Note: the PDK is modified. The flow below ran on IHP SG13G2 with a modified .lib file, in which the cells' delays, pin capacitances and power were randomly rescaled. The results are therefore not those of the original IHP SG13G2. The other PDK files (.lef, .gds, wire RC) are unchanged.

$ cat src/rtl/reg_wr_arb_pkg.sv
// reg_wr_arb_pkg: state encoding and width helpers shared by the register-write arbiter
package reg_wr_arb_pkg;

    typedef enum logic [1:0] {
        IDLE = 2'd0,
        BUSY = 2'd1,
        RESP = 2'd2
    } state_t;

    function automatic int idx_w(input int n_req);
        return (n_req > 2) ? $clog2(n_req) : 1;
    endfunction

    function automatic int tmo_w(input int timeout);
        return (timeout > 2) ? $clog2(timeout) : 1;
    endfunction

endpackage

$ cat src/rtl/reg_wr_arbiter_rr_pick.sv
// rr_pick: combinational round-robin selector, first set request searching from ptr+1
module rr_pick
    import reg_wr_arb_pkg::*;
#(
    parameter int N_REQ = 2,
    parameter int IW    = idx_w(N_REQ)
) (
    input  logic [N_REQ-1:0] req,
    input  logic [IW-1:0]    ptr,
    output logic             valid,
    output logic [IW-1:0]    idx
);

    // scan from farthest to nearest after ptr so the nearest set bit is the final assignment
    always_comb begin
        valid = 1'b0;
        idx   = '0;
        for (int k = N_REQ; k >= 1; k--) begin
            if (req[(int'(ptr) + k) % N_REQ]) begin
                valid = 1'b1;
                idx   = IW'((int'(ptr) + k) % N_REQ);
            end
        end
    end

endmodule

$ cat src/rtl/reg_wr_arbiter.sv
// reg_wr_arbiter: round-robin sharing of one register-write port; REG_WR_ARB_TIMEOUT_EN adds stall abort
module reg_wr_arbiter
    import reg_wr_arb_pkg::*;
#(
    parameter int N_REQ      = 2,
    parameter int DATA_WIDTH = 32,
    parameter int ADDR_WIDTH = 40,
    parameter int STRB_WIDTH = 4,
    parameter int TIMEOUT    = 16
) (
    input  logic                        clk,
    input  logic                        rstn,
    input  logic [N_REQ-1:0]            req_wr_en,
    input  logic [N_REQ*ADDR_WIDTH-1:0] req_wr_addr,
    input  logic [N_REQ*DATA_WIDTH-1:0] req_wr_data,
    input  logic [N_REQ*STRB_WIDTH-1:0] req_wr_strb,
    output logic [N_REQ-1:0]            req_wr_wait,
    output logic [N_REQ-1:0]            req_wr_ack,
    output logic [N_REQ-1:0]            req_wr_err,
    output logic [ADDR_WIDTH-1:0]       m_reg_wr_addr,
    output logic [DATA_WIDTH-1:0]       m_reg_wr_data,
    output logic [STRB_WIDTH-1:0]       m_reg_wr_strb,
    output logic                        m_reg_wr_en,
    input  logic                        m_reg_wr_wait,
    input  logic                        m_reg_wr_ack
);

    localparam int IW = idx_w(N_REQ);

    state_t        state;
    logic [IW-1:0] ptr;
    logic [IW-1:0] g;
    logic [IW-1:0] pick_idx;
    logic          pick_vld;
    logic          tmo;

    rr_pick #(.N_REQ(N_REQ), .IW(IW)) u_pick (
        .req   (req_wr_en),
        .ptr   (ptr),
        .valid (pick_vld),
        .idx   (pick_idx)
    );

`ifdef REG_WR_ARB_TIMEOUT_EN
    localparam int TW = tmo_w(TIMEOUT);

    logic [TW-1:0] cnt;

    // reload while idle, count down only on BUSY cycles the downstream is not stalling
    always_ff @(posedge clk) begin
        if (!rstn)
            cnt <= '0;
        else if (state == IDLE)
            cnt <= TW'(TIMEOUT - 1);
        else if (state == BUSY && cnt != '0 && !m_reg_wr_wait)
            cnt <= cnt - 1'b1;
    end

    assign tmo = (cnt == '0);
`else
    logic unused_tmo;

    assign tmo        = 1'b0;
    assign unused_tmo = m_reg_wr_wait ^ (TIMEOUT > 1);
`endif

    // grant, hold the sampled write on the port, then pulse ack/err for one cycle
    always_ff @(posedge clk) begin
        if (!rstn) begin
            state         <= IDLE;
            ptr           <= IW'(N_REQ - 1);
            g             <= '0;
            m_reg_wr_addr <= '0;
            m_reg_wr_data <= '0;
            m_reg_wr_strb <= '0;
            m_reg_wr_en   <= 1'b0;
            req_wr_ack    <= '0;
            req_wr_err    <= '0;
        end else begin
            req_wr_ack <= '0;
            req_wr_err <= '0;
            case (state)
                IDLE: if (pick_vld) begin
                    g             <= pick_idx;
                    m_reg_wr_addr <= req_wr_addr[int'(pick_idx)*ADDR_WIDTH +: ADDR_WIDTH];
                    m_reg_wr_data <= req_wr_data[int'(pick_idx)*DATA_WIDTH +: DATA_WIDTH];
                    m_reg_wr_strb <= req_wr_strb[int'(pick_idx)*STRB_WIDTH +: STRB_WIDTH];
                    m_reg_wr_en   <= 1'b1;
                    state         <= BUSY;
                end
                BUSY: if (m_reg_wr_ack || tmo) begin
                    m_reg_wr_en   <= 1'b0;
                    req_wr_ack[g] <= 1'b1;
                    req_wr_err[g] <= !m_reg_wr_ack;
                    state         <= RESP;
                end
                RESP: begin
                    ptr   <= g;
                    state <= IDLE;
                end
                default: state <= IDLE;
            endcase
        end
    end

    // a request stays pending until the cycle its ack is presented
    always_comb begin
        for (int i = 0; i < N_REQ; i++)
            req_wr_wait[i] = req_wr_en[i] && !(state == RESP && g == IW'(i));
    end

endmodule
$ cat config.mk
export PLATFORM = ihp-sg13g2
export DESIGN_NAME = reg_wr_arbiter
export DESIGN_NICKNAME = d
export VERILOG_FILES = /design/src/rtl/reg_wr_arb_pkg.sv /design/src/rtl/reg_wr_arbiter_rr_pick.sv /design/src/rtl/reg_wr_arbiter.sv
export SDC_FILE = /design/constraint.sdc
export NUM_CORES = 1
export LEC_CHECK = 0
export ABC_CLOCK_PERIOD_IN_PS = 2290
export BUFFER_PORTS_ARGS = -buffer_cell sg13g2_buf_4
export CAP_MARGIN = 40
export CELL_PAD_IN_SITES_DETAIL_PLACEMENT = 1
export CELL_PAD_IN_SITES_GLOBAL_PLACEMENT = 1
export CORE_MARGIN = 25
export CORE_UTILIZATION = 40
export DETAILED_ROUTE_END_ITERATION = 16
export GPL_TIMING_DRIVEN = 0
export LIB_FILES = /design/modified/sg13g2_stdcell_typ_1p20V_25C.lib
export PLACE_DENSITY_LB_ADDON = 0.05
export SLEW_MARGIN = 0
export SYNTH_ARGS = -nofsm -noshare
export SYNTH_HDL_FRONTEND = slang
export SYNTH_HIERARCHICAL = 1
export SYNTH_SLANG_ARGS = --single-unit
$ cat constraint.sdc
create_clock -name clk -period 2.29 [get_ports clk]
set_clock_uncertainty 0.1 [all_clocks]
set_input_delay 0.229 -clock clk [delete_from_list [all_inputs] [get_ports clk]]
set_output_delay 0.229 -clock clk [all_outputs]
set_load 0.02 [all_outputs]
$ cat ihp-sg13g2_excerpts/config.mk
# Excerpt of ihp-sg13g2/config.mk
# The design's config.mk overrides what is set with ?=.
export DONT_USE_CELLS += \
sg13g2_lgcp_1 \
sg13g2_sighold \
sg13g2_slgcp_1 \
sg13g2_dfrbp_2
export MIN_ROUTING_LAYER    ?= Metal2
export MAX_ROUTING_LAYER    ?= Metal5
$ cat ihp-sg13g2_excerpts/tech.lef
# Excerpt of ihp-sg13g2/lef/sg13g2_tech.lef
LAYER Metal2
  TYPE ROUTING ;
  DIRECTION VERTICAL ;
  PITCH 0.48 ;
  WIDTH 0.20 ;
END Metal2
LAYER Metal3
  TYPE ROUTING ;
  DIRECTION HORIZONTAL ;
  PITCH 0.42 ;
  WIDTH 0.20 ;
END Metal3
LAYER Metal4
  TYPE ROUTING ;
  DIRECTION VERTICAL ;
  PITCH 0.48 ;
  WIDTH 0.20 ;
END Metal4
LAYER Metal5
  TYPE ROUTING ;
  DIRECTION HORIZONTAL ;
  PITCH 0.42 ;
  WIDTH 0.20 ;
END Metal5
# Excerpt of ihp-sg13g2/lef/sg13g2_stdcell.lef
SITE CoreSite
  CLASS CORE ;
  SIZE 0.48 BY 3.78 ;
END CoreSite
$ cat ihp-sg13g2_excerpts/setRC.tcl
# Excerpt of ihp-sg13g2/setRC.tcl
# kohm/um and pF/um, for estimates until the routed wires are extracted.
set_layer_rc -layer Metal2 -resistance 2.53519E-03 -capacitance 1.69121E-04
set_layer_rc -layer Metal3 -resistance 1.54329E-03 -capacitance 1.82832E-04
set_layer_rc -layer Metal4 -resistance 6.31424E-04 -capacitance 1.66454E-04
set_layer_rc -layer Metal5 -resistance 6.84051E-04 -capacitance 8.57431E-05
set_wire_rc -signal -resistance 2.07259E-03 -capacitance 1.73072E-04
set_wire_rc -clock -resistance 2.48603E-03 -capacitance 1.44812E-04
$ cat ihp-sg13g2_excerpts/modified/cells.lib
/* modified .lib (not the original values) */
/* An excerpt, not the whole library; the values are the modified ones that the flow read. Cells:
   for some kinds of gate, the type with the most instances after synthesis of the first run. It
   also covers part of the worst setup path after synthesis of the first run. Some of that path's
   arcs have their delay table, with only the index points near the path's slews and loads. Where
   several tables fit an arc's edges, the slowest sets its delay; tables that set no delay on this
   path are left out. Further tables are examples, with their first few index points only. Other
   cells, attributes and tables are omitted. */
/* /design/modified/sg13g2_stdcell_typ_1p20V_25C.lib (modified) */
library (sg13g2_stdcell_typ_1p20V_25C) {
  delay_model : table_lookup;
  capacitive_load_unit (1,pf);
  leakage_power_unit : "1pW";
  time_unit : "1ns";
  voltage_unit : "1V";
  nom_voltage : 1.2;
  power_lut_template (POWER_7x7ds1) {
    variable_1 : input_transition_time;
    variable_2 : total_output_net_capacitance;
  }
  lu_table_template (TIMING_DELAY_7x7ds1) {
    variable_1 : input_net_transition;
    variable_2 : total_output_net_capacitance;
  }
  power_lut_template (passive_POWER_7x1ds1) {
    variable_1 : input_transition_time;
  }
  cell (sg13g2_a21oi_1) {
    area : 9.072;
    cell_leakage_power : 101.885;
    pin (Y) {
      direction : "output";
      function : "!((A1*A2)+B1)";
      timing () {
        related_pin : "B1";
        timing_sense : negative_unate;
        timing_type : combinational;
        when : "(A1 * !A2)";
        cell_rise (TIMING_DELAY_7x7ds1) {
          index_1 ("0.0186, 0.0966, 0.174");
          index_2 ("0.001, 0.0234, 0.039");
          values ( \
            "0.0433668, 0.174324, 0.263091", \
            "0.0700447, 0.208857, 0.297866", \
            "0.0863015, 0.241789, 0.331726" \
          );
        }
      }
    }
    pin (A1) {
      direction : "input";
      capacitance : 0.00265225;
      rise_capacitance : 0.00262761;
      fall_capacitance : 0.00267689;
    }
    pin (A2) {
      direction : "input";
      capacitance : 0.00268355;
      rise_capacitance : 0.00272432;
      fall_capacitance : 0.00264278;
    }
    pin (B1) {
      direction : "input";
      capacitance : 0.0025329;
      rise_capacitance : 0.00259494;
      fall_capacitance : 0.00247086;
    }
  }
  cell (sg13g2_and2_1) {
    area : 9.072;
    cell_leakage_power : 246.322;
    pin (X) {
      direction : "output";
      function : "(A*B)";
      timing () {
        related_pin : "A";
        timing_sense : positive_unate;
        timing_type : combinational;
        cell_rise (TIMING_DELAY_7x7ds1) {
          index_1 ("0.0186, 0.0966");
          index_2 ("0.001, 0.0234");
          values ( \
            "0.0888387, 0.18101", \
            "0.131973, 0.225448" \
          );
        }
      }
    }
    pin (A) {
      direction : "input";
      capacitance : 0.00183064;
      rise_capacitance : 0.00183195;
      fall_capacitance : 0.00182933;
    }
    pin (B) {
      direction : "input";
      capacitance : 0.00182601;
      rise_capacitance : 0.00186444;
      fall_capacitance : 0.00178757;
    }
  }
  cell (sg13g2_buf_2) {
    area : 9.072;
    cell_leakage_power : 188.807;
    pin (X) {
      direction : "output";
      function : "A";
    }
    pin (A) {
      direction : "input";
      capacitance : 0.00264545;
      rise_capacitance : 0.00268963;
      fall_capacitance : 0.00260128;
    }
  }
  cell (sg13g2_buf_8) {
    area : 23.5872;
    pin (X) {
      direction : "output";
      function : "A";
      timing () {
        related_pin : "A";
        timing_sense : positive_unate;
        timing_type : combinational;
        cell_rise (TIMING_DELAY_7x7ds1) {
          index_1 ("0.0186, 0.0966, 0.174");
          index_2 ("0.001, 0.1872");
          values ( \
            "0.0631336, 0.145443", \
            "0.105857, 0.189495", \
            "0.133652, 0.219509" \
          );
        }
      }
    }
    pin (A) {
      direction : "input";
      capacitance : 0.00865144;
      rise_capacitance : 0.00879594;
      fall_capacitance : 0.00850695;
    }
  }
  cell (sg13g2_dfrbpq_1) {
    area : 48.9888;
    cell_leakage_power : 811.72;
    pin (Q) {
      direction : "output";
      function : "IQ";
      timing () {
        related_pin : "CLK";
        timing_sense : non_unate;
        timing_type : rising_edge;
        cell_rise (TIMING_DELAY_7x7ds1) {
          index_1 ("0.0186, 0.0966");
          index_2 ("0.001, 0.0234, 0.039");
          values ( \
            "0.192264, 0.272514, 0.325793", \
            "0.238476, 0.319433, 0.372855" \
          );
        }
      }
    }
    pin (CLK) {
      direction : "input";
      capacitance : 0.00210496;
      rise_capacitance : 0.00225671;
      fall_capacitance : 0.00192791;
      internal_power () {
        rise_power (passive_POWER_7x1ds1) {
          index_1 ("0.0186, 0.0966, 0.174");
          values ( \
            "0.0171225, 0.0165238, 0.0165647" \
          );
        }
      }
    }
    pin (D) {
      direction : "input";
      capacitance : 0.00107891;
      rise_capacitance : 0.00107124;
      fall_capacitance : 0.00108659;
    }
    pin (RESET_B) {
      direction : "input";
      capacitance : 0.00386586;
      rise_capacitance : 0.00387341;
      fall_capacitance : 0.00385957;
    }
    ff (IQ,IQN) {
      clear : "RESET_B'";
      clocked_on : "CLK";
      next_state : "D";
    }
  }
  cell (sg13g2_inv_1) {
    area : 5.4432;
    cell_leakage_power : 58.593;
    pin (Y) {
      direction : "output";
      function : "!(A)";
      timing () {
        related_pin : "A";
        timing_sense : negative_unate;
        timing_type : combinational;
        cell_fall (TIMING_DELAY_7x7ds1) {
          index_1 ("0.0186, 0.0966");
          index_2 ("0.001, 0.0234, 0.039");
          values ( \
            "0.0169012, 0.061326, 0.0906168", \
            "0.0337316, 0.100172, 0.13216" \
          );
        }
      }
    }
    pin (A) {
      direction : "input";
      capacitance : 0.00278143;
      rise_capacitance : 0.00283162;
      fall_capacitance : 0.00273124;
    }
  }
  cell (sg13g2_mux2_1) {
    area : 18.144;
    cell_leakage_power : 403.996;
    pin (X) {
      direction : "output";
      function : "(!S*A0)+(S*A1)";
      timing () {
        related_pin : "S";
        timing_sense : positive_unate;
        timing_type : combinational;
        when : "(!A0 * A1)";
        cell_rise (TIMING_DELAY_7x7ds1) {
          index_1 ("0.0186, 0.0966, 0.174, 0.3294");
          index_2 ("0.001, 0.0234");
          values ( \
            "0.0824903, 0.153155", \
            "0.115682, 0.18695", \
            "0.139449, 0.211845", \
            "0.17474, 0.249608" \
          );
        }
      }
      internal_power () {
        related_pin : "S";
        rise_power (POWER_7x7ds1) {
          index_1 ("0.0186, 0.0966");
          index_2 ("0.001, 0.0234, 0.039");
          values ( \
            "0.0158843, 0.0165504, 0.0165985", \
            "0.0157245, 0.0163568, 0.016459" \
          );
        }
      }
    }
    pin (A0) {
      direction : "input";
      capacitance : 0.00255811;
      rise_capacitance : 0.00259717;
      fall_capacitance : 0.00251903;
    }
    pin (A1) {
      direction : "input";
      capacitance : 0.00265384;
      rise_capacitance : 0.00269275;
      fall_capacitance : 0.00261493;
    }
    pin (S) {
      direction : "input";
      capacitance : 0.00464629;
      rise_capacitance : 0.00468886;
      fall_capacitance : 0.00460371;
    }
  }
  cell (sg13g2_nand3_1) {
    area : 9.072;
    cell_leakage_power : 146.47;
    pin (Y) {
      direction : "output";
      function : "!(A*B*C)";
      timing () {
        related_pin : "C";
        timing_sense : negative_unate;
        timing_type : combinational;
        cell_fall (TIMING_DELAY_7x7ds1) {
          index_1 ("0.0186, 0.0966, 0.174");
          index_2 ("0.001, 0.0234, 0.039");
          values ( \
            "0.0914418, 0.308021, 0.456709", \
            "0.132629, 0.358021, 0.507506", \
            "0.159822, 0.400293, 0.551747" \
          );
        }
      }
    }
    pin (A) {
      direction : "input";
      capacitance : 0.00308135;
      rise_capacitance : 0.00311984;
      fall_capacitance : 0.00304287;
    }
    pin (B) {
      direction : "input";
      capacitance : 0.00322015;
      rise_capacitance : 0.00333295;
      fall_capacitance : 0.00310735;
    }
    pin (C) {
      direction : "input";
      capacitance : 0.00318771;
      rise_capacitance : 0.00331727;
      fall_capacitance : 0.00305816;
    }
  }
  cell (sg13g2_nor2b_1) {
    area : 9.072;
    cell_leakage_power : 170.638;
    pin (Y) {
      direction : "output";
      function : "!(A+!B_N)";
      timing () {
        related_pin : "A";
        timing_sense : negative_unate;
        timing_type : combinational;
        cell_rise (TIMING_DELAY_7x7ds1) {
          index_1 ("0.0186, 0.0966");
          index_2 ("0.001, 0.0234, 0.039");
          values ( \
            "0.0565152, 0.268941, 0.41321", \
            "0.0932066, 0.325376, 0.469829" \
          );
        }
      }
    }
    pin (A) {
      direction : "input";
      capacitance : 0.0032743;
      rise_capacitance : 0.00335707;
      fall_capacitance : 0.00319153;
    }
    pin (B_N) {
      direction : "input";
      capacitance : 0.00253784;
      rise_capacitance : 0.00257167;
      fall_capacitance : 0.00250403;
    }
  }
  cell (sg13g2_o21ai_1) {
    area : 9.072;
    cell_leakage_power : 168.431;
    pin (Y) {
      direction : "output";
      function : "!((A1+A2)*B1)";
      timing () {
        related_pin : "B1";
        timing_sense : negative_unate;
        timing_type : combinational;
        when : "(!A1 * A2)";
        cell_rise (TIMING_DELAY_7x7ds1) {
          index_1 ("0.0186, 0.0966");
          index_2 ("0.001, 0.0234");
          values ( \
            "0.0322399, 0.127751", \
            "0.0614902, 0.181125" \
          );
        }
      }
      internal_power () {
        related_pin : "B1";
        rise_power (POWER_7x7ds1) {
          index_1 ("0.0186, 0.0966");
          index_2 ("0.001, 0.0234, 0.039");
          values ( \
            "0.00195054, 0.00254204, 0.00253326", \
            "0.0017739, 0.00227019, 0.00231508" \
          );
        }
      }
    }
    pin (A1) {
      direction : "input";
      capacitance : 0.00269724;
      rise_capacitance : 0.00277134;
      fall_capacitance : 0.00262314;
    }
    pin (A2) {
      direction : "input";
      capacitance : 0.00267248;
      rise_capacitance : 0.00282203;
      fall_capacitance : 0.00252293;
    }
    pin (B1) {
      direction : "input";
      capacitance : 0.0025677;
      rise_capacitance : 0.0026397;
      fall_capacitance : 0.00249571;
    }
  }
  cell (sg13g2_or2_1) {
    area : 9.072;
    cell_leakage_power : 181.534;
    pin (X) {
      direction : "output";
      function : "(A+B)";
      timing () {
        related_pin : "A";
        timing_sense : positive_unate;
        timing_type : combinational;
        cell_rise (TIMING_DELAY_7x7ds1) {
          index_1 ("0.0186, 0.0966");
          index_2 ("0.001, 0.0234, 0.039");
          values ( \
            "0.0653854, 0.141916, 0.192298", \
            "0.108495, 0.185632, 0.236076" \
          );
        }
      }
    }
    pin (A) {
      direction : "input";
      capacitance : 0.00192563;
      rise_capacitance : 0.00191825;
      fall_capacitance : 0.00193299;
    }
    pin (B) {
      direction : "input";
      capacitance : 0.00179175;
      rise_capacitance : 0.00183219;
      fall_capacitance : 0.00175131;
    }
  }
  cell (sg13g2_tiehi) {
    area : 7.2576;
    cell_leakage_power : 110.906;
    pin (L_HI) {
      direction : "output";
      function : "1";
    }
  }
}
# results with the modified .lib
=== Yosys cells after proc, flatten, opt, wreduce, memory -nomap -nowiden ===
Index checks and enable logic that the tools add are counted.

* Bits in read-only memories: 0
* Output and inout bits: 83
* Input bits: 158
* Bits in latches: 0
* RAM bits: 0
* Word-level logic and storage cells: 59
* Memories: 0
* Register bits: 85

* Muxes and demuxes: 18
* $mul: 1
* Eq/ne operators: 4
* Bitwise logic cells: 4
* Divide/modulo/power cells: 0
* Reduce and logical (&&, ||, !) cells: 14
* Shifts and indexed selects: 3
* Add/sub/neg operators: 2
* $lt $le $gt $ge: 4

{| class="wikitable"
|+ Operator list
! kind !! number
|-
| $shiftx A80 B8 Y40 || 1
|-
| $shiftx A64 B7 Y32 || 1
|-
| $mux W1 || 13
|-
| $shiftx A8 B4 Y4 || 1
|-
| $lt A2 B3 Y1 const B || 2
|-
| $reduce_and A3 Y1 || 2
|-
| $logic_and A1 B1 Y1 || 5
|-
| $mul A1 B3 Y4 const B || 1
|-
| $mux W2 || 2
|-
| $ne A2 B2 Y1 const B || 2
|-
| $pmux W2 S2 || 1
|-
| $reduce_and A2 Y1 || 2
|-
| $logic_not A1 Y1 || 3
|-
| $add A1 B1 Y1 const B || 2
|-
| $and A1 B1 Y1 const A || 2
|-
| $and A2 B2 Y2 || 1
|-
| $eq A2 B1 Y1 const B || 1
|-
| $eq A2 B2 Y1 const B || 1
|-
| $logic_not A2 Y1 || 1
|-
| $lt A1 B2 Y1 const B || 1
|-
| $pmux W1 S2 || 1
|-
| $reduce_bool A2 Y1 || 1
|-
| $demux W1 S1 || 1
|-
| $ge A1 B1 Y1 const B || 1
|-
| $not A1 Y1 || 1
|}

=== Depth between registers and ports, before layout ===
Gate-level depths: netlist of the first run.

* Depth after elaboration: 9
* Depth in mapped cells: 8
* Depth with buffers taken out: 5

=== By module ===
Netlist of the first run, hierarchy kept.

{| class="wikitable"
|+ By module, submodules not included
! module !! cells an instance !! area an instance (sq um) !! instances
|-
| reg_wr_arbiter || 454 || 8310.0 || 1
|-
| rr_pick || 3 || 23.6 || 1
|}

=== Worst setup path after synthesis of the first run ===
OpenSTA, ideal clock, no wires.

* Path kind: input port to flip-flop
* Start: input req_wr_en[1]
* End: register m_reg_wr_data[10]
* Path slack: 1.043 ns
* Stages: 8
* Data arrival time: 0.989 ns
* Cells stage by stage: inv_1 > a21oi_1 > buf_8 > buf_8 > buf_2 > mux2_1 > nand3_1 > o21ai_1

* Word-level cells in the longest chain between the ends: 6

{| class="wikitable"
|+ Ends and longest elaborated chain
! item !! RTL line !! text
|-
| start: declaration || reg_wr_arbiter.sv:13 || <nowiki>input logic [N_REQ-1:0] req_wr_en,</nowiki>
|-
| $mux W1 (implied by the code) (3 in a row) || reg_wr_arbiter_rr_pick.sv:19 || <nowiki>if (req[(int'(ptr) + k) % N_REQ]) begin</nowiki>
|-
| $mux W1 || reg_wr_arbiter_rr_pick.sv:19 ||
|-
| $mux W1 * || reg_wr_arbiter_rr_pick.sv:19 ||
|-
| net pick_idx || reg_wr_arbiter.sv:33 || <nowiki>logic [IW-1:0] pick_idx;</nowiki>
|-
| $shiftx A64 B7 Y32 * || reg_wr_arbiter.sv:86 || <nowiki>m_reg_wr_data <= req_wr_data[int'(pick_idx)*DATA_WIDTH +: DATA_WIDTH];</nowiki>
|-
| end signal: assignment || reg_wr_arbiter.sv:86 ||
|-
| end: declaration || reg_wr_arbiter.sv:21 || <nowiki>output logic [DATA_WIDTH-1:0] m_reg_wr_data,</nowiki>
|}

Mark *: on every way through the listed nets, which the timed path passes. The rest lies on a longest branch. The select of a mux whose other input is x is not followed.
A chain may end at the register's enable or synchronous reset.

=== Worst setup path in the final report of the first run ===
* Start: register state[1]
* End: register m_reg_wr_data[8]

* Word-level cells in the longest chain between the ends: 2

{| class="wikitable"
|+ Ends and longest elaborated chain
! item !! RTL line !! text
|-
| start: declaration || reg_wr_arbiter.sv:30 || <nowiki>state_t state;</nowiki>
|-
| start signal: assignment || reg_wr_arbiter.sv:70 || <nowiki>state <= IDLE;</nowiki>
|-
| start signal: assignment || reg_wr_arbiter.sv:89 || <nowiki>state <= BUSY;</nowiki>
|-
| start signal: assignment || reg_wr_arbiter.sv:95 || <nowiki>state <= RESP;</nowiki>
|-
| $logic_not A2 Y1 || reg_wr_arbiter.sv:82 || <nowiki>case (state)</nowiki>
|-
| $reduce_and A2 Y1 (no source line) || -- ||
|}

Every way passes these cells.

=== Use of the excerpt's cells after synthesis of the first run ===
{| class="wikitable"
|+ Instances and area
! cell type !! number !! total area (sq um)
|-
| dfrbpq_1 || 85 || 4164.0
|-
| o21ai_1 || 81 || 734.8
|-
| inv_1 || 81 || 440.9
|-
| nand3_1 || 78 || 707.6
|-
| mux2_1 || 76 || 1378.9
|-
| buf_2 || 18 || 163.3
|-
| buf_8 || 13 || 306.6
|-
| a21oi_1 || 4 || 36.3
|-
| nor2b_1 || 3 || 27.2
|-
| and2_1 || 2 || 18.1
|-
| or2_1 || 1 || 9.1
|-
| tiehi || 1 || 7.3
|-
| other types (9) || 14 || 339.3
|-
| all cells || 457 || 8333.5
|}

=== Cell delays on the worst setup path before layout of the first run ===
OpenSTA, ideal clock, no wires.

* Path kind: input port to flip-flop
* Input arrival: 0.2290 ns

{| class="wikitable"
|+ Arcs
! cell type !! arc !! transitions !! slew at the input (ns) !! load (pF) !! arc delay (ns)
|-
| inv_1 || A to Y || rise to fall || 0.0000 || 0.0025 || 0.0155
|-
| a21oi_1 || B1 to Y || fall to rise || 0.0094 || 0.0088 || 0.0855
|-
| buf_8 || A to X || rise to rise || 0.0980 || 0.0196 || 0.1147
|-
| buf_8 || A to X || rise to rise || 0.0305 || 0.0409 || 0.0873
|-
| buf_2 || A to X || rise to rise || 0.0386 || 0.0469 || 0.1539
|-
| mux2_1 || S to X || rise to rise || 0.1180 || 0.0033 || 0.1296
|-
| nand3_1 || C to Y || rise to fall || 0.0329 || 0.0025 || 0.1136
|-
| o21ai_1 || B1 to Y || fall to rise || 0.0916 || 0.0011 || 0.0600
|}

* Data arrival time: 0.9890 ns
* Data required time: 2.0316 ns
* Path slack: 1.0426 ns

# results with the modified .lib
==> results by stage, run 1 <==
Outcome:
- The flow ran to the end, but the final reports show violations.
- The checks that failed: fanout limit.

Finish:
- In the final layout, the share of cells above drive strength 1 is 35.5%.
- The filler cells instantiated in the layout total 1,273.
- From synthesis to final layout, the design area changed by 62.1%.
- After the last flow step, the layout net total stands at 992.
- Registers take 4160 um^2.
- Summing all multi-input logic gate instances after layout gives 3000 um^2.
- The core occupancy in the finished layout is 67.3%.
- The antenna diode count is 0.

Clock tree:
- After clock tree synthesis, the clock-pin slew on the worst setup and hold paths is 0.03 ns.
- In this run the clock root is driven by a buf_8.
- The clock passes through at most 2 buffers.
- The post-CTS setup-driven buffer insertion count is 0.
- TritonCTS built the clock tree.
- The later pin in the worst-skew pair is clocked with a latency of 0.34 ns.
- Clock tree synthesis inserted a total of 17 buffers.
- The H-tree depth is 4.
- The clock net sink count is 85.

Power:
- Net switching is 12.5% of the power.
- The clock network accounts for 33.6% of the total power.
- The total leakage power is 711 nW.
- The sequential group share of total power is 50.6%.
- For this design the total switching power over the nets is 839 uW.
- The internal portion of the total power is 5.90 mW.
- The post-route total power is 6.74 mW.
- The worst supply voltage drop on vdd is 0.0116 V.
- In this run the power density over the cells is 499 nW/um^2.
- The share of total power dissipated in combinational logic is 15.7%.

Global route:
- The first global-routing pass estimated 37.8 mm of wire.
- The maximum number of pins on one net before global-route repair is 17.
- The via count of the first global-routing pass was 4,862.
- The number of antenna violations at the first check in global routing is 0.
- Across every metal layer, demand over resource in global routing totals 9.32%.
- The total congestion overflow after global routing is 0.

Detailed routing:
- The number of DRC violations after detailed-routing iteration 0 is 158.
- The mean routed wirelength per cell is 30.8 um.
- The overall routed net length is 26.0 mm.
- For this run, design rule violations remaining after detail routing come to 0.
- In the routed layout, each cell is associated on average with a via count of 4.99.
- The Metal3 wire length is 11.5 mm.
- The number of detailed-routing iterations run before antenna repair is 4.
- The detail route stage leaves a number of antenna-violating nets equal to 0.
- The length of routed wiring on Metal2 is 14.5 mm.
- Wire segments on Metal4 add up to 75 um in the final route.
- The vias after detailed routing is 4,207.

Logic synthesis:
- A synthesized cell averages 18.2 um^2.
- Yosys instantiated no cell more often than dfrbpq_1.
- In the synthesized netlist the dominant register cell turns out to be dfrbpq_1.
- The portion of synthesized area spent on multiplexers is 16.5%.
- The post-synthesis xor/xnor area fraction is 0%.
- The post-synthesis compound-gate area fraction is 9.25%.
- The flip-flop and latch count after synthesis is 85.
- The synthesized design spends more area on one cell type than any other, namely dfrbpq_1.
- By area the synthesized netlist is led by dfrbpq_1 50%, mux2_1 17%, o21ai_1 8.8%.
- Of the synthesized area, sequential elements account for 50.0%.
- In this run, distinct cell masters in the synthesized netlist total 21.
- In the synthesized netlist, the cells that appear most often are 85 x dfrbpq_1, 81 x inv_1, 81 x o21ai_1.
- The combinational family with the most area after synthesis is multiplexers.
- Summing every instance area after synthesis gives 8330 um^2.
- The portion of synthesized cell area occupied by the leading cell type is 50.0%.
- The number of instances in the synthesized netlist is 457.
- The warning count from the yosys run is 4.
- The simple-gate share of the synthesized area is 10.2%.

Timing:
- The total count of hold-check failures in the final report is 0.
- Static timing analysis puts the maximum clock frequency at 0.505 GHz.
- Setup violations remaining at the end of the flow were counted as 0.
- The count of pins over their slew limit is 0.
- The worst relative slew slack is 86.7%.
- The transition time at the pin with the least slew margin is 0.333 ns.
- The number of max-fanout violations in the final report is 1.
- The setup total negative slack is 0 ns.
- Setup repair after global routing left no endpoint under its margin.
- The post-route minimum period is 1.98 ns.
- The ratio of final minimum period to clock period is 86.5%.
- After layout, the worst setup slack is 0.310 ns.

Place:
- After legalization and detailed placement, the total HPWL measured 22.2 mm.
- The number of port buffers is 239.
- The placer's final routability congestion estimate is 0.586.
- Prior to clock tree synthesis, the placed netlist has a worst setup slack of 0.0996 ns.

Floorplan:
- The die extent in y is 194 um.
- Once the floorplan was initialized, standard cells occupied 41.5% of the core.
- During I/O placement, the number of pins put on the boundary was 241.
- The number of tap instances is 0.
- The width of the die is 194 um.
- The area of the placeable core is 20,100 um^2.
- In this run the core area contains 37 standard-cell rows.
- The floorplan step defined a die boundary enclosing 37,800 um^2.

Critical path:
- STA puts the critical path data arrival time at 2.05 ns.
- The maximum fanout along the worst path is 8.
- The data required time of the worst path is 2.36 ns.
- For this design, the slowest cell found on the critical path is dfrbpq_1.
- On the worst path, the slowest cell contributes a delay of 0.23 ns.
- Traced cell by cell, the critical path runs through buf_8 -> buf_1 -> nor2b_2 -> buf_2 -> buf_8 -> buf_2 -> buf_8 -> buf_1 -> nand3_1 -> o21ai_1.
- The type of the setup path with the least slack is reg2reg.
- The worst setup path is launched from a flop.
- The type of destination of the critical path is a flop.
- The most frequent cell on the critical path is buf_8.

Run:
- The max-capacitance violation count is 0.

Min path:
- The min-delay analysis places its worst path in the category in2reg.
final cells by class:
class | instances | share of cell area (%)
Multi-Input combinational cell | 252 | 22.2
Inverter | 81 | 3.26
Tie cell | 87 | 4.67
Buffer | 37 | 5.27
Timing Repair Buffer | 273 | 27.6
Sequential cell | 85 | 30.8
Clock buffer | 28 | 6.14
state kept, by name, indices dropped and copies added, names as in the netlist:
name,flops
m_reg_wr_addr,40
ptr,1
m_reg_wr_strb,4
req_wr_err,2
req_wr_ack,2
state,2
m_reg_wr_data,32
m_reg_wr_en,1
g,1
cells in the final DEF, fill, tap and decap left out, types with 2 or more instances in the layout:
master,count
buf_1,42
buf_8,14
nand3_1,78
tiehi,85
buf_4,240
tielo,2
nor2b_1,3
buf_2,20
mux2_1,76
dfrbpq_1,85
inv_1,81
and2_1,2
a21oi_1,4
buf_16,21
nor2b_2,2
o21ai_1,81
path summary, 6_finish.rpt:
kind	endpoint	startpoint	cells past startpoint	slack [ns]
setup / recovery	m_reg_wr_data[8]$_SDFFE_PN0P_	state[1]$_SDFFE_PN0P_	10	0.31
hold / removal	state[1]$_SDFFE_PN0P_	m_reg_wr_ack	3	0.05
setup reg to reg	m_reg_wr_data[8]$_SDFFE_PN0P_	state[1]$_SDFFE_PN0P_	10	0.31
hold reg to reg	m_reg_wr_addr[38]$_SDFFE_PN0P_	m_reg_wr_addr[38]$_SDFFE_PN0P_	2	0.25
worst max-delay path, delay by kind of cell (launching register included):
kind / cells / cell delay (ns)
AND/OR/NAND/NOR: 2 / 0.34
flip-flops: 1 / 0.23
buffers and inverters: 7 / 1.05
AO/OA/AOI/OAI: 1 / 0.09
layer usage:
layer | share of wire [%] | GRT usage (%) | vias to the layer above
Metal2 | 56 | 23.7 | 1910
Metal4 | 0.29 | 0 | 0
Metal1 | - | - | 2272
Metal5 | 0 | 0 | -
Metal3 | 44 | 14.6 | 25
per-stage QoR:
stage | cell area [um^2] | hold slack, ns | cells
detailed placement | 12700 | 0.243 | 814
finish | 13500 | 0.0491 | 843
floorplan | 8950 | 0.237 | 542
CTS | 13500 | 0.0424 | 843
global placement | 12400 | 0.239 | 781
global route | 13500 | 0.0502 | 843
power groups by stage:
stage / combinational (mW) / clock [mW] / sequential [mW]
2_1_floorplan: 0.411 / 0 / 3.50
3_3_place_gp: 1.01 / 0 / 3.43
3_5_place_dp: 1.06 / 0 / 3.44
4_1_cts: 1.07 / 2.29 / 3.41
5_1_grt: 1.13 / 2.36 / 3.42
6_report: 1.06 / 2.27 / 3.41
logic make-up (layout without fill, tap and decap cells):
kind of cell / Yosys count / in the layout
buffers and inverters: 118 / 419
other: 2 / 87
AND/OR/NAND/NOR: 91 / 91
AO/OA/AOI/OAI: 85 / 85
multiplexers: 76 / 76
flip-flops: 85 / 85
timing repair:
item	CTS	global route
setup endpoints to repair	0	11
hold buffers	1	0
resized for setup	0	2
hold endpoints to repair	3	0
No activity file was read; power rests on OpenSTA's default activity.
==> inputs of run 2 (changes only) <==
- ABC_AREA: default -> 1
- ABC_CLOCK_PERIOD_IN_PS: 2290 -> 2220
- CORE_UTILIZATION: 40 -> 36
- clock period: 2.29 -> 2.22 ns (I/O delays scaled with it)
# results with the modified .lib
==> results by stage, run 2 <==
Outcome:
- Status: finished with violations (unchanged).
- Violations in the final reports: fanout limit (unchanged).

Power:
- The total leakage power is 1100 nW (was 711 nW).
- The post-route total power came to 6.87 mW (was 6.74 mW).
- The switching power was 927 uW (was 839 uW).
- The power share of the combinational group was 15.1% (was 15.7%).
- The power density over cell area is 466 nW/um^2 (was 499 nW/um^2).
- The switching share of total power is 13.5% (was 12.5%).
- The sequential group share of total power is 50.6% (about the same).
- The worst supply voltage drop on vdd was 0.00784 V (was 0.0116 V).
- The clock network fraction of total power came to 34.3% (was 33.6%).
- The design internal power is 5.94 mW (was 5.90 mW).

Critical path:
- The type of the setup path with the least slack is reg2reg (unchanged).
- The type of destination of the critical path is a flop (unchanged).
- The data required time of the worst path was 2.32 ns (was 2.36 ns).
- The startpoint type of the worst setup path is a flop (unchanged).
- The maximum fanout along the worst path is 8 (unchanged).
- The critical path data arrival time is 2.07 ns (was 2.05 ns).

Global route:
- The via count of the first global-routing pass is 6,174 (was 4,862).
- The total congestion overflow after global routing is 0 (unchanged).
- The number of antenna violations at the first check in global routing is 0 (unchanged).
- The global-route usage over all layers is 8.88% (was 9.32%).
- The maximum number of pins on one net before global-route repair came to 17 (unchanged).
- The global-route wire length before repair is 44.4 mm (was 37.8 mm).

Floorplan:
- The total die area is 44,900 um^2 (was 37,800 um^2).
- The width of the die was 212 um (was 194 um).
- The row count is 42 (was 37).
- The die extent in y is 212 um (was 194 um).
- The count of pins on the block boundary is 241 (unchanged).
- The number of tap instances was 0 (unchanged).
- The starting density of the core is 36.9% (was 41.5%).
- The area of the placeable core is 25,600 um^2 (was 20,100 um^2).

Place:
- The pre-CTS worst setup slack is -0.335 ns (was 0.0996 ns).
- The count of placed standard cells including taps is 1,153 (was 814).
- The number of port buffers is 239 (unchanged).
- The instance area after placement was 13,900 um^2 (was 12,700 um^2).
- The post-detailed-placement half-perimeter wirelength is 25.0 mm (was 22.2 mm).
- The placer's final routability congestion estimate came to 0.574 (was 0.586).

Timing:
- The ratio of final minimum period to clock period was 88.7% (was 86.5%).
- The final hold slack is 0.0321 ns (was 0.0491 ns).
- The transition time at the pin with the least slew margin is 0.289 ns (was 0.333 ns).
- The total count of hold-check failures in the final report is 0 (unchanged).
- Setup repair after global routing missed its margin: no (unchanged).
- The fmax is 0.508 GHz (was 0.505 GHz).
- The final setup violation count came to 0 (unchanged).
- The setup total negative slack is 0 ns (unchanged).
- The number of max-fanout violations in the final report is 1 (unchanged).
- The count of pins over their slew limit was 0 (unchanged).
- The setup slack of the critical path after layout is 0.251 ns (was 0.310 ns).
- The post-route minimum period is 1.97 ns (was 1.98 ns).
- The worst relative slew slack is 88.5% (was 86.7%).

Detailed routing:
- The vias after detailed routing is 5,618 (was 4,207).
- The overall routed net length was 29.7 mm (was 26.0 mm).
- The number of DRC violations after detailed-routing iteration 0 was 216 (was 158).
- The post-detailed-route count of antenna-violating nets is 0 (unchanged).
- The number of detailed-routing iterations run before antenna repair was 4 (unchanged).
- The mean routed wirelength per cell was 25.2 um (was 30.8 um).
- The residual DRC count came to 0 (unchanged).
- The average via count per standard cell is 4.75 (was 4.99).

Finish:
- The fraction of final layout cells with drive strength greater than 1 is 25.0% (was 35.5%).
- Biggest registers after layout: m_reg_wr_addr: 40 flops, m_reg_wr_data: 32 flops, m_reg_wr_strb: 4 flops (unchanged).
- The leading cell type in the layout, fill and taps excluded is buf_4 (unchanged).
- The final-stage net count is 1,331 (was 992).
- The antenna diode count was 0 (unchanged).
- The final cell area excluding filler cells is 14,700 um^2 (was 13,500 um^2).
- Commonest non-fill, non-tap cells in the layout: 247 x buf_4, 241 x inv_1, 159 x a21oi_1, 155 x nand2_1 (was 240 x buf_4, 85 x dfrbpq_1, 85 x tiehi, 81 x o21ai_1, 81 x inv_1).
- The largest register by flop count is m_reg_wr_addr (unchanged).
- The core occupancy in the finished layout is 57.5% (was 67.3%).
- The area growth from synthesis to layout came to 56.1% (was 62.1%).
- The final cell count without fillers is 1,182 (was 843).
- The number of flip-flops under the largest register name was 40 (unchanged).

Logic synthesis:
- The most common cell in the netlist is inv_1 (was dfrbpq_1).
- The flip-flop cell with the highest count after synthesis is dfrbpq_1 (unchanged).
- The cell area after technology mapping came to 9440 um^2 (was 8330 um^2).
- Most instantiated cells after synthesis: 241 x inv_1, 159 x a21oi_1, 155 x nand2_1 (was 85 x dfrbpq_1, 81 x inv_1, 81 x o21ai_1).
- The average cell area after synthesis is 12.1 um^2 (was 18.2 um^2).
- Most area-consuming cells after synthesis: dfrbpq_1 44%, a21oi_1 15%, inv_1 14% (was dfrbpq_1 50%, mux2_1 17%, o21ai_1 8.8%).
- The portion of synthesized cell area occupied by the leading cell type is 44.1% (was 50.0%).
- The warning count from the yosys run is 4 (unchanged).
- The portion of the post-synthesis area used by sequential elements is 44.1% (was 50.0%).
- The flip-flop and latch count after synthesis is 85 (unchanged).
- The leading area contributor after synthesis is dfrbpq_1 (unchanged).
- The count of different cell masters after synthesis is 19 (was 21).
- The number of instances in the synthesized netlist came to 780 (was 457).

Clock tree:
- The clock root buffer is buf_8 (unchanged).
- The clock tree from TritonCTS was built (unchanged).
- The maximum buffer depth of the clock tree is 2 (unchanged).
- The H-tree depth was 4 (unchanged).
- The clock net sink count came to 85 (unchanged).
- The post-CTS setup-driven buffer insertion count came to 0 (unchanged).
- The CTS buffer count is 17 (unchanged).
- The clock slew seen by the registers of the worst setup and hold paths is 0.03 ns (about the same).
- The later-pin clock latency in the skew report is 0.34 ns (about the same).

Min path:
- The worst hold-check path type is in2reg (unchanged).

Run:
- The max-capacitance violation count is 0 (unchanged).
-- run 2: cell count changes in the layout (fill, tap and decap cells not counted), moves of 6 or more --
| cell | before | now |
|---|---|---|
| buf_4 | 240 | 247 |
| buf_1 | 42 | 74 |
| a21oi_1 | 4 | 159 |
| buf_8 | 14 | 8 |
| mux2_1 | 76 | 0 |
| nand3_1 | 78 | 1 |
| inv_1 | 81 | 241 |
| nand2_1 | 1 | 155 |
-- run 2: timing repair --
item,4_1_cts,5_1_grt
setup endpoints to repair,56,7
endpoints found under the hold margin,1,0
pin swaps,0,0
gates resized for setup,2,1
hold buffers,1,0
-- run 2: kinds of logic after synthesis --
family	share of synthesized area [%]
AO/OA/AOI/OAI	22.6
AND/OR/NAND/NOR	13.1
flip-flops	44.1
other	0.154
buffers and inverters	20.0
-- run 2: power groups by stage --
stage | Sequential, mW | Combinational, mW | Clock [mW]
2_1_floorplan | 3.57 | 0.364 | 0
3_3_place_gp | 3.51 | 0.983 | 0
3_5_place_dp | 3.51 | 1.04 | 0
4_1_cts | 3.48 | 1.05 | 2.38
5_1_grt | 3.48 | 1.13 | 2.45
6_report | 3.48 | 1.04 | 2.35
-- run 2: worst max-delay path, cell delays in order, from the launching register on --
cell and delay [ns]:
dfrbpq_1 0.22, a21oi_1 0.09, buf_4 0.12, buf_2 0.18, buf_4 0.18, buf_2 0.21
buf_2 0.16, buf_1 0.18, o21ai_1 0.17, nand2_1 0.14, a21oi_1 0.08
-- run 2: final timing paths --
check | from | endpoint | slack (ns) | depth (start not counted)
worst max-delay path | ptr$_SDFFE_PN1P_ | m_reg_wr_data[9]$_SDFFE_PN0P_ | 0.25 | 10
worst min-delay path | m_reg_wr_ack | state[1]$_SDFFE_PN0P_ | 0.03 | 3
worst max register to register | ptr$_SDFFE_PN1P_ | m_reg_wr_data[9]$_SDFFE_PN0P_ | 0.25 | 10
worst min register to register | m_reg_wr_addr[1]$_SDFFE_PN0P_ | m_reg_wr_addr[1]$_SDFFE_PN0P_ | 0.28 | 4
-- run 2: area by class of cell --
type	instances	area, um^2
Clock buffer	28	829
Sequential cell	85	4160
Fill cell	1884	10900
Inverter	241	1310
Timing Repair Buffer	289	3850
Tie cell	87	631
Buffer	51	577
Multi-Input combinational cell	401	3370
-- run 2: per-layer routing --
metal   wire length, um  up-vias  track usage, %
Metal4              419        0          0.0780
Metal3            13200       52            14.4
Metal5                0        -               0
Metal2            16100     2461            21.8
Metal1                -     3105               -
==> inputs of run 3 (changes only) <==
- CORE_UTILIZATION: 36 -> 30
# results with the modified .lib
==> results by stage, run 3 (synthesis gave the netlist of run 2 again) <==
Power:
- The worst supply voltage drop on vdd came to 0.00544 V (was 0.00784 V).
- The power density over cell area is 468 nW/um^2 (was 466 nW/um^2).
- The total leakage power was 1720 nW (was 1100 nW).

Detailed routing:
- The number of DRC violations after detailed-routing iteration 0 is 167 (was 216).
- The mean routed wirelength per cell is 26.0 um (was 25.2 um).
- The number of detailed-routing iterations run before antenna repair came to 4 (unchanged).
- The average via count per standard cell came to 4.63 (was 4.75).
- The residual DRC count is 0 (unchanged).
- The post-detailed-route count of antenna-violating nets came to 0 (unchanged).
- The vias after detailed routing is 5,473 (was 5,618).
- The overall routed net length is 30.8 mm (was 29.7 mm).

Critical path:
- The startpoint type of the worst setup path is a flop (unchanged).
- Chain of cells forming the critical path: a21oi_1 -> buf_4 -> buf_2 -> buf_4 -> buf_2 -> buf_2 -> buf_1 -> o21ai_1 -> nand2_1 -> a21oi_1 (unchanged).
- The most frequent cell on the critical path is buf_2 (unchanged).
- The maximum fanout along the worst path is 8 (unchanged).
- The critical path data arrival time is 2.08 ns (was 2.07 ns).
- The type of the setup path with the least slack is reg2reg (unchanged).
- The total buffers and inverters traversed by the critical path came to 6 (unchanged).
- The data required time of the worst path is 2.31 ns (was 2.32 ns).
- The path depth of the worst reg2reg path is 10 (unchanged).
- The slowest cell on the critical path is dfrbpq_1 (unchanged).
- The critical path depth in cells is 10 (unchanged).
- The critical path's top delay family is buffers and inverters (unchanged).
- The biggest cell delay along the critical path was 0.22 ns (about the same).
- The type of destination of the critical path is a flop (unchanged).

Clock tree:
- The clock net sink count is 85 (unchanged).
- The H-tree depth is 4 (unchanged).
- The maximum buffer depth of the clock tree is 2 (unchanged).
- The clock tree from TritonCTS was built (unchanged).
- The clock root buffer is buf_8 (unchanged).
- The later-pin clock latency in the skew report is 0.34 ns (about the same).
- The CTS buffer count was 17 (unchanged).
- The clock slew seen by the registers of the worst setup and hold paths came to 0.03 ns (about the same).

Floorplan:
- The total die area was 51,700 um^2 (was 44,900 um^2).
- The row count is 46 (was 42).
- The number of tap instances is 0 (unchanged).
- The count of pins on the block boundary is 241 (unchanged).
- The area of the placeable core came to 30,700 um^2 (was 25,600 um^2).
- The die extent in y came to 227 um (was 212 um).
- The starting density of the core is 30.7% (was 36.9%).
- The width of the die is 227 um (was 212 um).

Finish:
- The count of filler cells inserted in the layout is 2,290 (was 1,884).
- The storage element area was 4160 um^2 (unchanged).
- The final-stage net count is 1,331 (unchanged).
- The number of flip-flops under the largest register name was 40 (unchanged).
- The area growth from synthesis to layout is 56.1% (about the same).
- The fraction of final layout cells with drive strength greater than 1 is 24.9% (was 25.0%).
- The antenna diode count is 0 (unchanged).
- The multi-input combinational cell area is 3370 um^2 (unchanged).
- Biggest registers after layout: m_reg_wr_addr: 40 flops, m_reg_wr_data: 32 flops, m_reg_wr_strb: 4 flops (unchanged).
- The largest register by flop count was m_reg_wr_addr (unchanged).
- Commonest non-fill, non-tap cells in the layout: 247 x buf_4, 241 x inv_1, 159 x a21oi_1, 155 x nand2_1 (unchanged).
- The leading cell type in the layout, fill and taps excluded was buf_4 (unchanged).

Timing:
- The final hold slack is 0.0238 ns (was 0.0321 ns).
- The total count of hold-check failures in the final report came to 0 (unchanged).
- Setup repair after global routing missed its margin: no (unchanged).
- The count of pins over their slew limit came to 0 (unchanged).
- The setup slack of the critical path after layout is 0.235 ns (was 0.251 ns).
- The fmax was 0.504 GHz (was 0.508 GHz).
- The post-route minimum period is 1.98 ns (was 1.97 ns).
- The ratio of final minimum period to clock period is 89.4% (was 88.7%).
- The number of max-fanout violations in the final report came to 1 (unchanged).
- The final setup violation count is 0 (unchanged).
- The transition time at the pin with the least slew margin is 0.270 ns (was 0.289 ns).
- The worst relative slew slack is 89.2% (was 88.5%).

Global route:
- The via count of the first global-routing pass is 6,149 (was 6,174).
- The global-route wire length before repair is 45.4 mm (was 44.4 mm).
- The maximum number of pins on one net before global-route repair is 17 (unchanged).
- The global-route usage over all layers was 8.05% (was 8.88%).
- The number of antenna violations at the first check in global routing is 0 (unchanged).
- The total congestion overflow after global routing is 0 (unchanged).

Min path:
- The worst hold-check path type is in2reg (unchanged).
- The number of cells on the worst hold path is 4 (was 3).

Outcome:
- Status: finished with violations (unchanged).
- Violations in the final reports: fanout limit (unchanged).

Place:
- The post-detailed-placement half-perimeter wirelength is 26.2 mm (was 25.0 mm).
- The placer's final routability congestion estimate is 0.569 (was 0.574).
- The pre-CTS worst setup slack came to -0.288 ns (was -0.335 ns).
- The number of port buffers is 239 (unchanged).

Run:
- The max-capacitance violation count is 0 (unchanged).
## run 3: changes by cell type in the layout (fill, tap and decap cells not counted)
cell and delta:
buf_2 -1, buf_1 +1
## run 3: final cells by class
| cell class | count | area share, % |
|---|---|---|
| Sequential cell | 85 | 28.3 |
| Buffer | 51 | 3.92 |
| Multi-Input combinational cell | 401 | 22.9 |
| Clock buffer | 28 | 5.63 |
| Inverter | 241 | 8.91 |
| Timing Repair Buffer | 289 | 26.1 |
| Tie cell | 87 | 4.29 |
## run 3: per-stage QoR
step                      instance area, um^2  setup TNS, ns  total power, mW  std cells  util, %
final                                   14700              0             6.89       1182     48.0
after global routing                    14700              0             7.10       1182     48.0
after CTS                               14700              0             6.94       1182     48.0
after detailed placement                13900         -12.74             4.56       1153     45.2
after global placement                  13500              0             4.50       1104     44.0
after floorplan                         10100              0             3.93        865        -
## run 3: metal layers
metal	part of all wire [%]	wire (um)	up-vias	GRT usage (%)
Metal3	44	13500	30	12.9
Metal2	55	16900	2345	20.0
Metal4	1.3	391	0	0
Metal5	0	0	-	0
Metal1	-	-	3098	-
## run 3: power breakdown
| part | switching [mW] | internal, mW |
|---|---|---|
| Sequential | 0.0394 | 3.44 |
| Clock | 0.498 | 1.88 |
| Combinational | 0.413 | 0.622 |
| Total | 0.950 | 5.94 |
## run 3: worst reg2reg max path: stages, from the launching register on
cell and delay, ns:
dfrbpq_1 0.22, a21oi_1 0.08, buf_4 0.12, buf_2 0.20
buf_4 0.19, buf_2 0.20, buf_2 0.17, buf_1 0.22
o21ai_1 0.15, nand2_1 0.11, a21oi_1 0.07
## run 3: timing repair
item,CTS,global route
resized for setup,2,0
setup endpoints to repair,56,0
hold buffers,1,0
endpoints found under the hold margin,1,0
setup buffers,0,0
## run 3: worst paths after layout
check                           start                             end  slack (ns)
max                  ptr$_SDFFE_PN1P_  m_reg_wr_data[18]$_SDFFE_PN0P_        0.24
min                      m_reg_wr_ack        m_reg_wr_en$_SDFFE_PN0P_        0.02
max reg2reg          ptr$_SDFFE_PN1P_  m_reg_wr_data[18]$_SDFFE_PN0P_        0.24
min reg2reg  m_reg_wr_en$_SDFFE_PN0P_        m_reg_wr_en$_SDFFE_PN0P_        0.28
